`src/rtl/fetch_redirect_ctrl_if.sv`:
```
// Fetch redirect bus: jump-controller / hazard-unit requests toward the PC
// owner, and the fetch address, kill and statistics outputs coming back.
interface fetch_redirect_ctrl_if #(
  parameter int XLEN = 32
);
  logic            flush;
  logic [1:0]      pc_sel;
  logic [XLEN-1:0] branch_target;
  logic [XLEN-1:0] jump_target;
  logic            stall;
  logic            imem_ready;
  logic [XLEN-1:0] pc;
  logic [XLEN-1:0] pc_plus4;
  logic            if_valid;
  logic            ifid_flush;
  logic            idex_flush;
  logic            pc_misalign;
  logic [31:0]     redirect_cnt;
  logic [31:0]     bubble_cnt;

  modport master (
    output flush, pc_sel, branch_target, jump_target, stall, imem_ready,
    input  pc, pc_plus4, if_valid, ifid_flush, idex_flush, pc_misalign,
           redirect_cnt, bubble_cnt
  );

  modport slave (
    input  flush, pc_sel, branch_target, jump_target, stall, imem_ready,
    output pc, pc_plus4, if_valid, ifid_flush, idex_flush, pc_misalign,
           redirect_cnt, bubble_cnt
  );
endinterface

```
`src/rtl/fetch_redirect_ctrl.sv`:
```
// Program counter owner for the IF stage: applies EX-stage redirects,
// holds them across instruction-memory back-pressure, and kills IF/ID, ID/EX.
// Optional redirect/bubble statistics counters: define FETCH_REDIRECT_STATS_EN.
//
// state | meaning
// RUN   | normal fetch, PC advances unless stalled or memory not ready
// PEND  | redirect accepted, target held in target_q until imem_ready
module fetch_redirect_ctrl #(
  parameter int              XLEN     = 32,
  parameter logic [XLEN-1:0] RESET_PC = '0
) (
  input logic                clk,
  input logic                rst,
  fetch_redirect_ctrl_if.slave bus
);

  typedef enum logic {RUN, PEND} state_t;

  state_t          state_q, state_d;
  logic [XLEN-1:0] pc_q, pc_d;
  logic [XLEN-1:0] target_q, target_d;
  logic            if_valid_q, if_valid_d;
  logic            misalign_q;
  logic            redirect;
  logic [XLEN-1:0] target_raw;
  logic [XLEN-1:0] target;
  logic [XLEN-1:0] pend_target;
  logic [XLEN-1:0] pc_plus4;
  logic            ifid_flush;

  assign redirect    = bus.flush && (bus.pc_sel == 2'b01 || bus.pc_sel == 2'b10);
  assign target_raw  = (bus.pc_sel == 2'b01) ? bus.branch_target : bus.jump_target;
  assign target      = {target_raw[XLEN-1:2], 2'b00};
  // In PEND a fresh redirect replaces the held target (newest wins)
  assign pend_target = redirect ? target : target_q;
  assign pc_plus4    = pc_q + XLEN'(4);
  assign ifid_flush  = bus.flush || (state_q == PEND);

  // Next-state, next-PC and held-target selection
  always_comb begin
    state_d    = state_q;
    pc_d       = pc_q;
    target_d   = target_q;
    if_valid_d = !(ifid_flush || (state_q == RUN && !bus.imem_ready));
    case (state_q)
      RUN: begin
        if (redirect) begin
          if (bus.imem_ready) begin
            pc_d = target;
          end else begin
            target_d = target;
            state_d  = PEND;
          end
        end else if (!bus.stall && bus.imem_ready) begin
          pc_d = pc_plus4;
        end
      end
      PEND: begin
        target_d = pend_target;
        if (bus.imem_ready) begin
          pc_d    = pend_target;
          state_d = RUN;
        end
      end
      default: state_d = RUN;
    endcase
  end

  // State, PC, held target and registered status outputs
  always_ff @(posedge clk) begin
    if (!rst) begin
      state_q    <= RUN;
      pc_q       <= RESET_PC;
      target_q   <= '0;
      if_valid_q <= 1'b0;
      misalign_q <= 1'b0;
    end else begin
      state_q    <= state_d;
      pc_q       <= pc_d;
      target_q   <= target_d;
      if_valid_q <= if_valid_d;
      misalign_q <= redirect && (target_raw[1:0] != 2'b00);
    end
  end

`ifdef FETCH_REDIRECT_STATS_EN
  logic [31:0] redirect_cnt_q;
  logic [31:0] bubble_cnt_q;

  // Saturating counts of taken redirects and IF/ID kill cycles
  always_ff @(posedge clk) begin
    if (!rst) begin
      redirect_cnt_q <= '0;
      bubble_cnt_q   <= '0;
    end else begin
      if (redirect && redirect_cnt_q != 32'hFFFF_FFFF)
        redirect_cnt_q <= redirect_cnt_q + 32'd1;
      if (ifid_flush && bubble_cnt_q != 32'hFFFF_FFFF)
        bubble_cnt_q <= bubble_cnt_q + 32'd1;
    end
  end

  assign bus.redirect_cnt = redirect_cnt_q;
  assign bus.bubble_cnt   = bubble_cnt_q;
`else
  assign bus.redirect_cnt = 32'd0;
  assign bus.bubble_cnt   = 32'd0;
`endif

  assign bus.pc          = pc_q;
  assign bus.pc_plus4    = pc_plus4;
  assign bus.if_valid    = if_valid_q;
  assign bus.ifid_flush  = ifid_flush;
  assign bus.idex_flush  = bus.flush;
  assign bus.pc_misalign = misalign_q;

endmodule
```
`src/flat_wrapper.sv`:
```
// flat-port wrapper written by rule: the top's interface ports become plain ports
module fetch_redirect_ctrl_flat 
#(
  parameter int              XLEN     = 32,
  parameter logic [XLEN-1:0] RESET_PC = '0
)
  (clk, rst, bus_flush, bus_pc_sel, bus_branch_target, bus_jump_target, bus_stall, bus_imem_ready, bus_pc, bus_pc_plus4, bus_if_valid, bus_ifid_flush, bus_idex_flush, bus_pc_misalign, bus_redirect_cnt, bus_bubble_cnt);
  fetch_redirect_ctrl_if #(.XLEN(XLEN)) bus_i ();
  input logic clk;
  input logic rst;
  input wire logic [$bits(bus_i.flush)-1:0] bus_flush;
  input wire logic [$bits(bus_i.pc_sel)-1:0] bus_pc_sel;
  input wire logic [$bits(bus_i.branch_target)-1:0] bus_branch_target;
  input wire logic [$bits(bus_i.jump_target)-1:0] bus_jump_target;
  input wire logic [$bits(bus_i.stall)-1:0] bus_stall;
  input wire logic [$bits(bus_i.imem_ready)-1:0] bus_imem_ready;
  output wire logic [$bits(bus_i.pc)-1:0] bus_pc;
  output wire logic [$bits(bus_i.pc_plus4)-1:0] bus_pc_plus4;
  output wire logic [$bits(bus_i.if_valid)-1:0] bus_if_valid;
  output wire logic [$bits(bus_i.ifid_flush)-1:0] bus_ifid_flush;
  output wire logic [$bits(bus_i.idex_flush)-1:0] bus_idex_flush;
  output wire logic [$bits(bus_i.pc_misalign)-1:0] bus_pc_misalign;
  output wire logic [$bits(bus_i.redirect_cnt)-1:0] bus_redirect_cnt;
  output wire logic [$bits(bus_i.bubble_cnt)-1:0] bus_bubble_cnt;
  assign bus_i.flush = bus_flush;
  assign bus_i.pc_sel = bus_pc_sel;
  assign bus_i.branch_target = bus_branch_target;
  assign bus_i.jump_target = bus_jump_target;
  assign bus_i.stall = bus_stall;
  assign bus_i.imem_ready = bus_imem_ready;
  assign bus_pc = bus_i.pc;
  assign bus_pc_plus4 = bus_i.pc_plus4;
  assign bus_if_valid = bus_i.if_valid;
  assign bus_ifid_flush = bus_i.ifid_flush;
  assign bus_idex_flush = bus_i.idex_flush;
  assign bus_pc_misalign = bus_i.pc_misalign;
  assign bus_redirect_cnt = bus_i.redirect_cnt;
  assign bus_bubble_cnt = bus_i.bubble_cnt;
  fetch_redirect_ctrl #(.XLEN(XLEN), .RESET_PC(RESET_PC)) u_core (.clk(clk), .rst(rst), .bus(bus_i));
endmodule
```
`config.mk`:
```
export PLATFORM = ihp-sg13g2
export DESIGN_NAME = fetch_redirect_ctrl_flat
export DESIGN_NICKNAME = d
export VERILOG_FILES = /design/src/rtl/fetch_redirect_ctrl_if.sv /design/src/rtl/fetch_redirect_ctrl.sv /design/src/flat_wrapper.sv
export SDC_FILE = /design/constraint.sdc
export NUM_CORES = 1
export LEC_CHECK = 0
export ABC_AREA = 1
export BUFFER_PORTS_ARGS = -buffer_cell sg13g2_buf_2
export CORE_MARGIN = 35
export CORE_UTILIZATION = 40
export CTS_CLUSTER_DIAMETER = 150
export DETAILED_ROUTE_END_ITERATION = 10
export PLACE_DENSITY = 0.68
export SLEW_MARGIN = 20
export SYNTH_ARGS = -nofsm -noshare
export SYNTH_HDL_FRONTEND = slang
export SYNTH_SLANG_ARGS = --single-unit
```
`constraint.sdc`:
```
create_clock -name clk -period 4.6 [get_ports clk]
set_input_delay 0.23 -clock clk [delete_from_list [all_inputs] [get_ports clk]]
set_output_delay 0.23 -clock clk [all_outputs]
set_load 0.02 [all_outputs]
```
==> run_results.csv, run 1 <==
group,metric,value,unit
run_status,status,"finished, violations left",
cts,post_cts_resized,0,
drt,final_antenna_net_count,0,
cts,cts_tree,"done",
setup_path,cp-start-kind,"flop",
synthesis,synth_compound_area_share,22.4,%
power_and_ir_drop,leakagePower,560,nW
synthesis,yosys_warnings,1,
synthesis,synth_xor_area_share,3.06,%
global_route,antenna_found_initial,0,
drt,metal2Wirelength,12.3,mm
drt,wire_per_inst,29.7,µm
synthesis,synth_common_cells,"buf_1, dfrbpq_1, inv_1",
setup_path,crit_cells,14,
global_route,grt_usage,7.08,%
placed_design,dp_hpwl,20.0,mm
drt,num_vias,4119,
setup_path,critical_path.most_common_cell,"nor3_2",
cts,cts_sinks,67,
cells_and_area,drive_gt1_share,21.2,%
cts,cts_root_buf,"buf_4",
placed_design,place.gp.congestion,0.598,
sta,holdWs,0.0608,ns
drt,route.metal3.wl,10.4,mm
synthesis,synth_area_leaders,"dfrbpq_1, buf_1, a221oi_1",
placed_design,preCtsSetupSlack,1.61,ns
drt,viasPerCell,5.28,
cts,hold_buffers,0,
synthesis,netlist_area,7600,µm²
power_and_ir_drop,cellPowerDensity,160,nW/µm²
setup_path,crit_family,"simple AND/OR/NAND/NOR gates",
die,die_h,208,µm
synthesis,synth_comb_area_leader,"compound AO/OA/AOI/OAI gates",
global_route,first_global_vias,4320,
sta,setup_violations,0,
setup_path,cp.arrival,3.08,ns
cts,insertion_delay,0.33,ns
sta,drv_fanout,1,
sta,finalClockSkew,0.00214,ns
min_path,hp-class,"input port to flop",
synthesis,synth-simple-area-share,12.4,%
sta,fin_crit_sh,72.0,%
drt,drc,0,
setup_path,max_stage_delay,0.33,ns
run_status,violations,"max-fanout violations",
setup_path,crit_slowest_cell,"nand4_1",
synthesis,synth_cell_types,24,
cells_and_area,diodes,0,
setup_path,rr_worst_depth,14,
sta,tightestPinTransition,0.332,ns
drt,metal4WireLength,567,µm
setup_path,worst-path-buf-inv,1,
setup_path,endpoint_kind,"output port",
power_and_ir_drop,ir_drop,2660,µV
cts,clock_path_buffers,2,
synthesis,yosysMostFrequentCell,"buf_1",
synthesis,yosys.area.top_type,"dfrbpq_1",
global_route,grt_pass1_wl,32.8,mm
drt,drt-initial-drc-count,243,
synthesis,ys_ff_latch,67,
sta,finalSetupTns,0,ns
drt,routed_wl,23.2,mm
die,tap_cells,0,
cts,clk_pin_slew,0.03,ns
synthesis,synth.area.mux_share,4.30,%
flow_run,drv_cap,0,
die,rows,35,
setup_path,critPathMaxFanout,5,
die,ios,203,
cells_and_area,fin_nets,840,
sta,rsz0062_at_grt,"no",
cells_and_area,syn2layout_area_growth,29.3,%
cts,htreeDepth,4,
cts,cts_setup_buffers,0,
setup_path,cp.required,4.37,ns
min_path,holdPathStages,2,
die,initial_core_util,41.7,%
drt,first_pass_iters,4,
global_route,grt_start_max_net_pins,17,
sta,max-slew-margin-rel,86.7,%
synthesis,synth_top_flop_cell,"dfrbpq_1",
synthesis,syn_area_per_cell,14.0,µm²
synthesis,synthCells,541,
setup_path,worstPathCellList,"nand2_2, nor3_2, nand4_1, nor3_2, nand4_1, nor3_2, nand4_1, nor3_2, nand3_1, nor3_2, nand2_2, nand2_2, and2_1, buf_2",
sta,maxSlewViolCount,0,
sta,period_needed,3.31,ns
synthesis,ys_seq_area_share,43.2,%
cts,cts_buffers,17,
die,die_w,208,µm
global_route,grt-ovfl-total,0,
synthesis,synth_top_area_share,43.2,%
die,die_area,43200,µm²
placed_design,portBuffers,138,
setup_path,worstSetupPathType,"flop to output port",
die,core_area,18200,µm²
sta,hold_violations,0,
sta,max_freq,302,MHz
sta,fin_ws,1.29,ns
## cell type report
class                   instances  area (µm²)
clock buffers                  17         392
clock inverters                13        70.8
fillers                      1109        8400
inverters                      67         367
multi-input cells             304        3200
flip-flops and latches         67        3280
tie cells                     131         951
repair buffers                181        1560
## routing by layer
metal	GRT usage, %	vias up	share of wire [%]
Metal5	0	-	0.052
Metal4	0.0918	2	2.4
Metal3	11.3	97	45
Metal2	17.5	1850	53
Metal1	-	2170	-
## logic make-up (layout without fill, tap and decap cells)
family,count (synthesis),count (layout)
and+or+nand+nor,109,109
DFF,67,67
other,2,131
AOI/OAI and AO/OA,161,161
muxes,18,18
xor gates and xnor gates,16,16
buffers and inverters,168,278
## where the power goes
part,total [mW],internal (mW),switching [mW]
registers,0.866,0.845,0.0207
logic,0.259,0.0889,0.170
clock network,0.447,0.270,0.177
## registers in the layout, summed over array words and instances (netlist names)
register,flops
u_core.state_q,1
u_core.bus.if_valid,1
u_core.bus.pc,32
u_core.target_q,32
u_core.bus.pc_misalign,1
## cells in the final DEF, fill, tap and decap left out
| cell | Yosys | final |
|---|---|---|
| nand4_1 | 3 | 3 |
| xor2_1 | 5 | 5 |
| buf_8 | 0 | 16 |
| a21oi_1 | 53 | 53 |
| xnor2_1 | 11 | 11 |
| dfrbpq_1 | 67 | 67 |
| o21ai_1 | 62 | 62 |
| nand2_1 | 31 | 31 |
| nand2b_1 | 14 | 14 |
| a21o_1 | 1 | 1 |
| a22oi_1 | 2 | 2 |
| mux2_1 | 18 | 18 |
| nor2_1 | 22 | 22 |
| nor3_1 | 4 | 4 |
| inv_2 | 1 | 1 |
| nand2_2 | 4 | 4 |
| nand3_1 | 11 | 11 |
| buf_2 | 0 | 138 |
| nor3_2 | 5 | 5 |
| tielo | 1 | 64 |
| buf_1 | 101 | 43 |
| buf_4 | 0 | 1 |
| a221oi_1 | 43 | 43 |
| nor2b_1 | 9 | 9 |
| and2_1 | 6 | 6 |
| tiehi | 1 | 67 |
| inv_1 | 66 | 79 |
## final timing paths
path                                         start                  to  slack, ns
worst max-delay path              u_core.bus.pc[2]    bus_pc_plus4[31]       1.29
worst max register to register    u_core.bus.pc[2]   u_core.bus.pc[31]       1.78
worst min-delay path                bus_imem_ready      u_core.state_q       0.06
worst min register to register  u_core.target_q[0]  u_core.target_q[0]       0.28
## per-stage QoR
step           instance area (µm²)  power [mW]  std cells  util, %
6_report                      9830        1.57        780     53.9
4_1_cts                       9830        1.58        780     53.9
5_1_grt                       9830        1.64        780     53.9
3_5_place_dp                  9370        1.13        750     51.4
2_1_floorplan                 8530        1.04        670        -
3_3_place_gp                  9370        1.12        750     51.4
(Power assumes the default switching activity.)
==> inputs of run 2 (changes only) <==
--- a/config.mk
+++ b/config.mk
@@ -5,7 +5,7 @@
 export SDC_FILE = /design/constraint.sdc
 export NUM_CORES = 1
 export LEC_CHECK = 0
-export ABC_AREA = 1
+export ABC_AREA = 0
 export BUFFER_PORTS_ARGS = -buffer_cell sg13g2_buf_2
 export CORE_MARGIN = 35
 export CORE_UTILIZATION = 40
==> constraint.sdc (replaced) <==
create_clock -name clk -period 2.9 [get_ports clk]
set_input_delay 0.145 -clock clk [delete_from_list [all_inputs] [get_ports clk]]
set_output_delay 0.145 -clock clk [all_outputs]
set_load 0.02 [all_outputs]
==> run 2 against run 1 <==
  * The run still ends with max-fanout violations unresolved
  * First-iteration DRC count increased by 7.8%
  * Cell count grew 13%
  * Core utilization is 2.6 points lower
  * Sequential cell count stayed put
  * Clock skew up 0.0056 ns
  * Hold slack improved by 0.027 ns
  * Critical endpoint is now bus_pc_plus4[30]
  * Largest cell class is now multi-input gates
  * Largest power group unchanged
==> run_results.csv, run 2 <==
group,metric,value,unit
die,die_h,223,µm
cells_and_area,final_area,11600,µm²
cells_and_area,fin_nets,940,
placed_design,portBuffers,138,
run_status,violations,"max-fanout violations",
cts,clock_path_buffers,2,
cells_and_area,drive_gt1_share,19.3,%
cts,insertion_delay,0.29,ns
synthesis,synth_common_cells,"buf_1, dfrbpq_1, nor2_1",
setup_path,worstPathCellList,"nand4_1, nor4_2, nand4_1, xnor2_1, buf_2",
placed_design,dp_hpwl,22.6,mm
sta,max-slew-margin-rel,82.2,%
setup_path,cp-start-kind,"flop",
global_route,grt_usage,6.93,%
die,tap_cells,0,
synthesis,yosys.area.top_type,"dfrbpq_1",
min_path,hp-class,"input port to flop",
drt,num_vias,4828,
setup_path,endpoint_kind,"output port",
cts,cts_sinks,67,
drt,routed_wl,26.6,mm
placed_design,place.gp.congestion,0.582,
sta,finalClockSkew,0.00776,ns
sta,tightestPinTransition,0.446,ns
sta,setup_violations,0,
setup_path,critPathMaxFanout,7,
cts,cts_root_buf,"buf_8",
power_and_ir_drop,ir_drop,6910,µV
sta,rsz0062_at_grt,"no",
global_route,grt_pass1_wl,37.5,mm
setup_path,cp.required,2.76,ns
setup_path,crit_slowest_cell,"nand4_1",
power_and_ir_drop,leakagePower,741,nW
die,die_w,223,µm
cells_and_area,most-common-layout-cells,"buf_2, dfrbpq_1, tiehi, tielo, nor2_1",
cts,post_cts_resized,0,
drt,final_antenna_net_count,0,
die,rows,39,
drt,wire_per_inst,30.2,µm
cells_and_area,final_common_cell,"buf_2",
setup_path,cp.arrival,1.89,ns
global_route,first_global_vias,5022,
placed_design,place_area,10700,µm²
synthesis,ys_seq_area_share,35.0,%
setup_path,critical_path.most_common_cell,"nand4_1",
global_route,antenna_found_initial,0,
cells_and_area,syn2layout_area_growth,23.4,%
placed_design,preCtsSetupSlack,1.20,ns
power_and_ir_drop,p_total,2.92,mW
cts,cts_buffers,17,
cells_and_area,diodes,0,
flow_run,drv_cap,0,
setup_path,worstSetupPathType,"flop to output port",
sta,finalSetupTns,0,ns
synthesis,synth_top_flop_cell,"dfrbpq_1",
sta,drv_fanout,1,
synthesis,netlist_area,9390,µm²
synthesis,yosys_warnings,1,
cts,cts_tree,"done",
drt,first_pass_iters,4,
sta,fin_ws,0.863,ns
synthesis,synth_area_leaders,"dfrbpq_1, mux2_1, buf_1",
drt,drc,0,
die,initial_core_util,41.6,%
die,ios,203,
sta,maxSlewViolCount,0,
global_route,grt-ovfl-total,0,
sta,max_freq,491,MHz
synthesis,ys_ff_latch,67,
sta,hold_violations,0,
synthesis,yosysMostFrequentCell,"buf_1",
drt,drt-initial-drc-count,262,
synthesis,syn_area_per_cell,14.4,µm²
synthesis,synth_top_area_share,35.0,%
sta,period_needed,2.04,ns
cts,clk_pin_slew,0.03,ns
run_status,status,"finished, violations left",
cts,htreeDepth,4,
global_route,grt_start_max_net_pins,17,
die,core_area,22600,µm²
synthesis,synthCells,653,
die,die_area,49800,µm²
synthesis,synth_cell_types,42,
power_and_ir_drop,cellPowerDensity,252,nW/µm²
drt,viasPerCell,5.49,
sta,holdWs,0.0876,ns
setup_path,max_stage_delay,0.43,ns
sta,fin_crit_sh,70.3,%
## run 2: changes by cell type in the layout (fill, tap and decap cells not counted), moves of 14 or more
| cell | previous run | this run |
|---|---|---|
| buf_8 | 16 | 1 |
| nor2_1 | 22 | 57 |
| nor2b_1 | 9 | 28 |
| o21ai_1 | 62 | 48 |
| inv_1 | 79 | 23 |
| a21oi_1 | 53 | 29 |
| buf_16 | 0 | 16 |
| and2_1 | 6 | 42 |
| mux2_1 | 18 | 42 |
| nor3_1 | 4 | 44 |
| a221oi_1 | 43 | 15 |
| and3_1 | 0 | 20 |
## run 2: worst max-delay path, delay by kind of cell (launching register included)
family	cells	cell delay [ns]
and+or+nand+nor	3	1.05
buffers and inverters	1	0.11
xor gates and xnor gates	1	0.15
DFF	1	0.28
## run 2: what timing repair did
item / CTS / global route
endpoints found under the hold margin: 1 / 0
setup buffers: 0 / 0
hold buffers: 1 / 0
## run 2: routing by layer
| metal | wire [µm] | track usage, % | vias to the layer above | part of all wire, % |
|---|---|---|---|---|
| Metal1 | - | - | 2536 | - |
| Metal2 | 13100 | 16.4 | 2185 | 49 |
| Metal3 | 12600 | 11.7 | 107 | 47 |
| Metal4 | 868 | 0 | 0 | 3.3 |
| Metal5 | 0 | 0 | - | 0 |
## run 2: path summary, 6_finish.rpt
check,startpoint,to,slack (ns),cells past startpoint
setup / recovery,u_core.bus.pc[21],bus_pc_plus4[30],0.86,5
hold / removal,rst,u_core.bus.pc[21],0.09,3
setup reg to reg,u_core.bus.pc[21],u_core.bus.pc[30],1.20,5
hold reg to reg,u_core.target_q[0],u_core.target_q[0],0.28,1
## run 2: where the power goes
group	switching [mW]	internal, mW
Clock	0.351	0.837
Sequential	0.0299	1.32
Combinational	0.239	0.146
Total	0.620	2.30
## run 2: cell families (layout without fill, tap and decap cells)
family	Yosys count	after routing	share of synthesized area [%]
and+or+nand+nor	270	270	26.9
xor gates and xnor gates	30	30	4.64
muxes	43	43	8.33
AOI/OAI and AO/OA	102	102	11.1
buffers and inverters	139	237	13.9
other	2	131	0.155
DFF	67	67	35.0
## run 2: stage by stage
stage	util (%)	std cells
after global placement	47.6	849
after global routing	51.3	880
after floorplan	-	782
final	51.3	880
after CTS	51.3	880
after detailed placement	47.6	849
## run 2: cell type report
type / count / area, µm²
clock buffers: 17 / 749
clock inverters: 13 / 70.8
fillers: 1375 / 11000
inverters: 12 / 72.6
multi-input cells: 445 / 4780
flip-flops and latches: 67 / 3280
tie cells: 131 / 951
repair buffers: 195 / 1670
==> inputs of run 3 (changes only) <==
--- a/config.mk
+++ b/config.mk
@@ -5,13 +5,13 @@
 export SDC_FILE = /design/constraint.sdc
 export NUM_CORES = 1
 export LEC_CHECK = 0
-export ABC_AREA = 0
+export ABC_AREA = 1
 export BUFFER_PORTS_ARGS = -buffer_cell sg13g2_buf_2
 export CORE_MARGIN = 35
 export CORE_UTILIZATION = 40
 export CTS_CLUSTER_DIAMETER = 150
 export DETAILED_ROUTE_END_ITERATION = 10
-export PLACE_DENSITY = 0.68
+export PLACE_DENSITY = 0.71
 export SLEW_MARGIN = 20
 export SYNTH_ARGS = -nofsm -noshare
 export SYNTH_HDL_FRONTEND = slang
==> constraint.sdc (replaced) <==
create_clock -name clk -period 1.65 [get_ports clk]
set_input_delay 0.0825 -clock clk [delete_from_list [all_inputs] [get_ports clk]]
set_output_delay 0.0825 -clock clk [all_outputs]
set_load 0.02 [all_outputs]
==> run 3 against run 2 <==
  * Final area decreased by 4.7%
  * Sequential cell count unchanged
  * Wire length decreased by 6.8%
  * Clock power grew 6%
  * The flow finishes with violations (max-fanout violations, negative setup slack)
  * Core utilization grew 9.3 points
==> run_results.csv, run 3 (synthesis gave the netlist of run 1 again) <==
group,metric,value,unit
run_status,status,"finished, violations left",
run_status,violations,"max-fanout violations, negative setup slack",
setup_path,crit_family,"simple AND/OR/NAND/NOR gates",
sta,max-slew-margin-rel,90.2,%
setup_path,max_stage_delay,0.19,ns
cts,htreeDepth,4,
flow_run,drv_cap,0,
cells_and_area,final_common_cell,"buf_2",
power_and_ir_drop,cellPowerDensity,410,nW/µm²
drt,first_pass_iters,5,
setup_path,critPathMaxFanout,3,
placed_design,place.gp.congestion,0.591,
drt,drt-initial-drc-count,259,
cells_and_area,fillers,1001,
global_route,antenna_found_initial,0,
global_route,grt_start_max_net_pins,17,
cts,insertion_delay,0.33,ns
cts,cts_root_buf,"buf_4",
setup_path,cp.required,1.57,ns
cts,clk_pin_slew,0.03,ns
power_and_ir_drop,p_total,4.53,mW
setup_path,r2r-end,"u_core.bus.pc[27]",
min_path,holdPathStages,4,
sta,finalSetupTns,-11.17,ns
placed_design,portBuffers,138,
cells_and_area,diodes,0,
setup_path,worstPathCellList,"nand2_2, nor3_2, nand4_1, buf_2, nor3_2, nand4_1, buf_2, nor3_2, nand4_1, nor3_2, nand3_1, buf_4, buf_8, inv_8, nand2_2, xnor2_1, buf_2, buf_8",
global_route,grt_pass1_wl,35.2,mm
setup_path,critical_path.most_common_cell,"nor3_2",
global_route,grt_usage,7.48,%
min_path,hp-start,"bus_branch_target[6]",
cells_and_area,drive_gt1_share,26.0,%
sta,setup_violations,33,
setup_path,worstSetupPathType,"flop to output port",
sta,period_needed,2.31,ns
cts,cts_buffers,17,
min_path,hold_end,"u_core.target_q[6]",
die,core_area,18200,µm²
cts,clock_path_buffers,2,
drt,wire_per_inst,28.3,µm
sta,fin_crit_sh,140,%
drt,viasPerCell,5.16,
cells_and_area,post-route-util,60.6,%
cts,cts_tree,"done",
setup_path,cp-start-kind,"flop",
die,die_h,208,µm
cells_and_area,most-common-layout-cells,"buf_2, buf_1, inv_1, tiehi, tielo",
setup_path,rr_worst_depth,19,
setup_path,endpoint_kind,"output port",
drt,drc,0,
placed_design,dp_hpwl,20.5,mm
setup_path,cp.arrival,2.23,ns
die,ios,203,
drt,final_antenna_net_count,0,
sta,drv_fanout,1,
cells_and_area,fin_nets,932,
setup_path,worst-path-buf-inv,7,
sta,maxSlewViolCount,0,
drt,routed_wl,24.8,mm
drt,num_vias,4511,
min_path,hp-class,"input port to flop",
global_route,grt-ovfl-total,0,
sta,rsz0062_at_grt,"yes",
global_route,first_global_vias,4705,
sta,fin_ws,-0.660,ns
sta,hold_violations,0,
setup_path,r2r-start,"u_core.bus.pc[3]",
die,rows,35,
die,tap_cells,0,
setup_path,r2r_setup_slack,-0.42,ns
sta,max_freq,433,MHz
sta,tightestPinTransition,0.245,ns
die,die_area,43200,µm²
die,initial_core_util,41.7,%
power_and_ir_drop,ir_drop,5860,µV
setup_path,crit_cells,18,
cts,cts_sinks,67,
cells_and_area,syn2layout_area_growth,45.3,%
die,die_w,208,µm
setup_path,crit_slowest_cell,"dfrbpq_2",
power_and_ir_drop,leakagePower,516,nW
sta,finalClockSkew,0.00517,ns
run 3: metrics by stage:
stage	hold WS [ns]	std cells	worst slack, ns	instance area, µm²
6_report	0.0816	874	-0.660	11000
5_1_grt	0.0604	874	-0.867	11000
4_1_cts	0.0631	869	-0.668	10800
3_5_place_dp	0.241	802	-0.346	9810
3_3_place_gp	0.240	802	-0.309	9810
2_1_floorplan	0.141	670	-0.708	8550
run 3: what timing repair did:
item | CTS | global route
setup endpoints to repair | 31 | 37
hold buffers | 6 | 0
setup buffers | 32 | 22
endpoints found under the hold margin | 8 | 0
pin swaps | 6 | 14
gates resized for setup | 30 | 37
run 3: worst reg2reg max path: stages, from the launching register on:
cell      delay, ns
dfrbpq_2       0.19
nand2_2        0.06
nor3_2         0.08
nand4_1        0.13
buf_2          0.12
nor3_2         0.08
nand4_1        0.10
buf_2          0.11
nor3_2         0.09
nand4_1        0.15
nor3_2         0.12
nand3_1        0.09
buf_4          0.10
buf_8          0.08
inv_8          0.03
nand2_2        0.05
xnor2_1        0.11
buf_2          0.11
a21oi_2        0.06
a21oi_1        0.07
run 3: layout make-up:
class / count / area (µm²) / area share, %
Sequential cell: 67 / 3290 / 29.8
Multi-Input combinational cell: 304 / 3290 / 29.8
Timing Repair Buffer: 273 / 2660 / 24.1
Tie cell: 131 / 951 / 8.61
Clock buffer: 19 / 406 / 3.68
Inverter: 67 / 379 / 3.43
Clock inverter: 13 / 70.8 / 0.641
run 3: per-layer routing:
layer | wire length (µm) | track usage, % | vias up
Metal1 | - | - | 2356
Metal2 | 13500 | 18.8 | 2035
Metal3 | 10500 | 11.9 | 120
Metal4 | 720 | 0.0102 | 0
Metal5 | 0 | 0 | -
run 3: power breakdown:
group / internal [mW] / switching [mW] / total, mW
Clock: 0.767 / 0.493 / 1.26
Combinational: 0.339 / 0.518 / 0.857
Sequential: 2.36 / 0.0508 / 2.41
run 3: worst max-delay path by stage:
stage                     startpoint                end  slack, ns
floorplan           u_core.bus.pc[2]  u_core.bus.pc[27]      -0.71
detailed placement  u_core.bus.pc[4]   bus_pc_plus4[31]      -0.35
CTS                 u_core.bus.pc[3]   bus_pc_plus4[31]      -0.67
global placement    u_core.bus.pc[4]   bus_pc_plus4[31]      -0.31
global route        u_core.bus.pc[3]   bus_pc_plus4[31]      -0.87
finish              u_core.bus.pc[3]   bus_pc_plus4[27]      -0.66
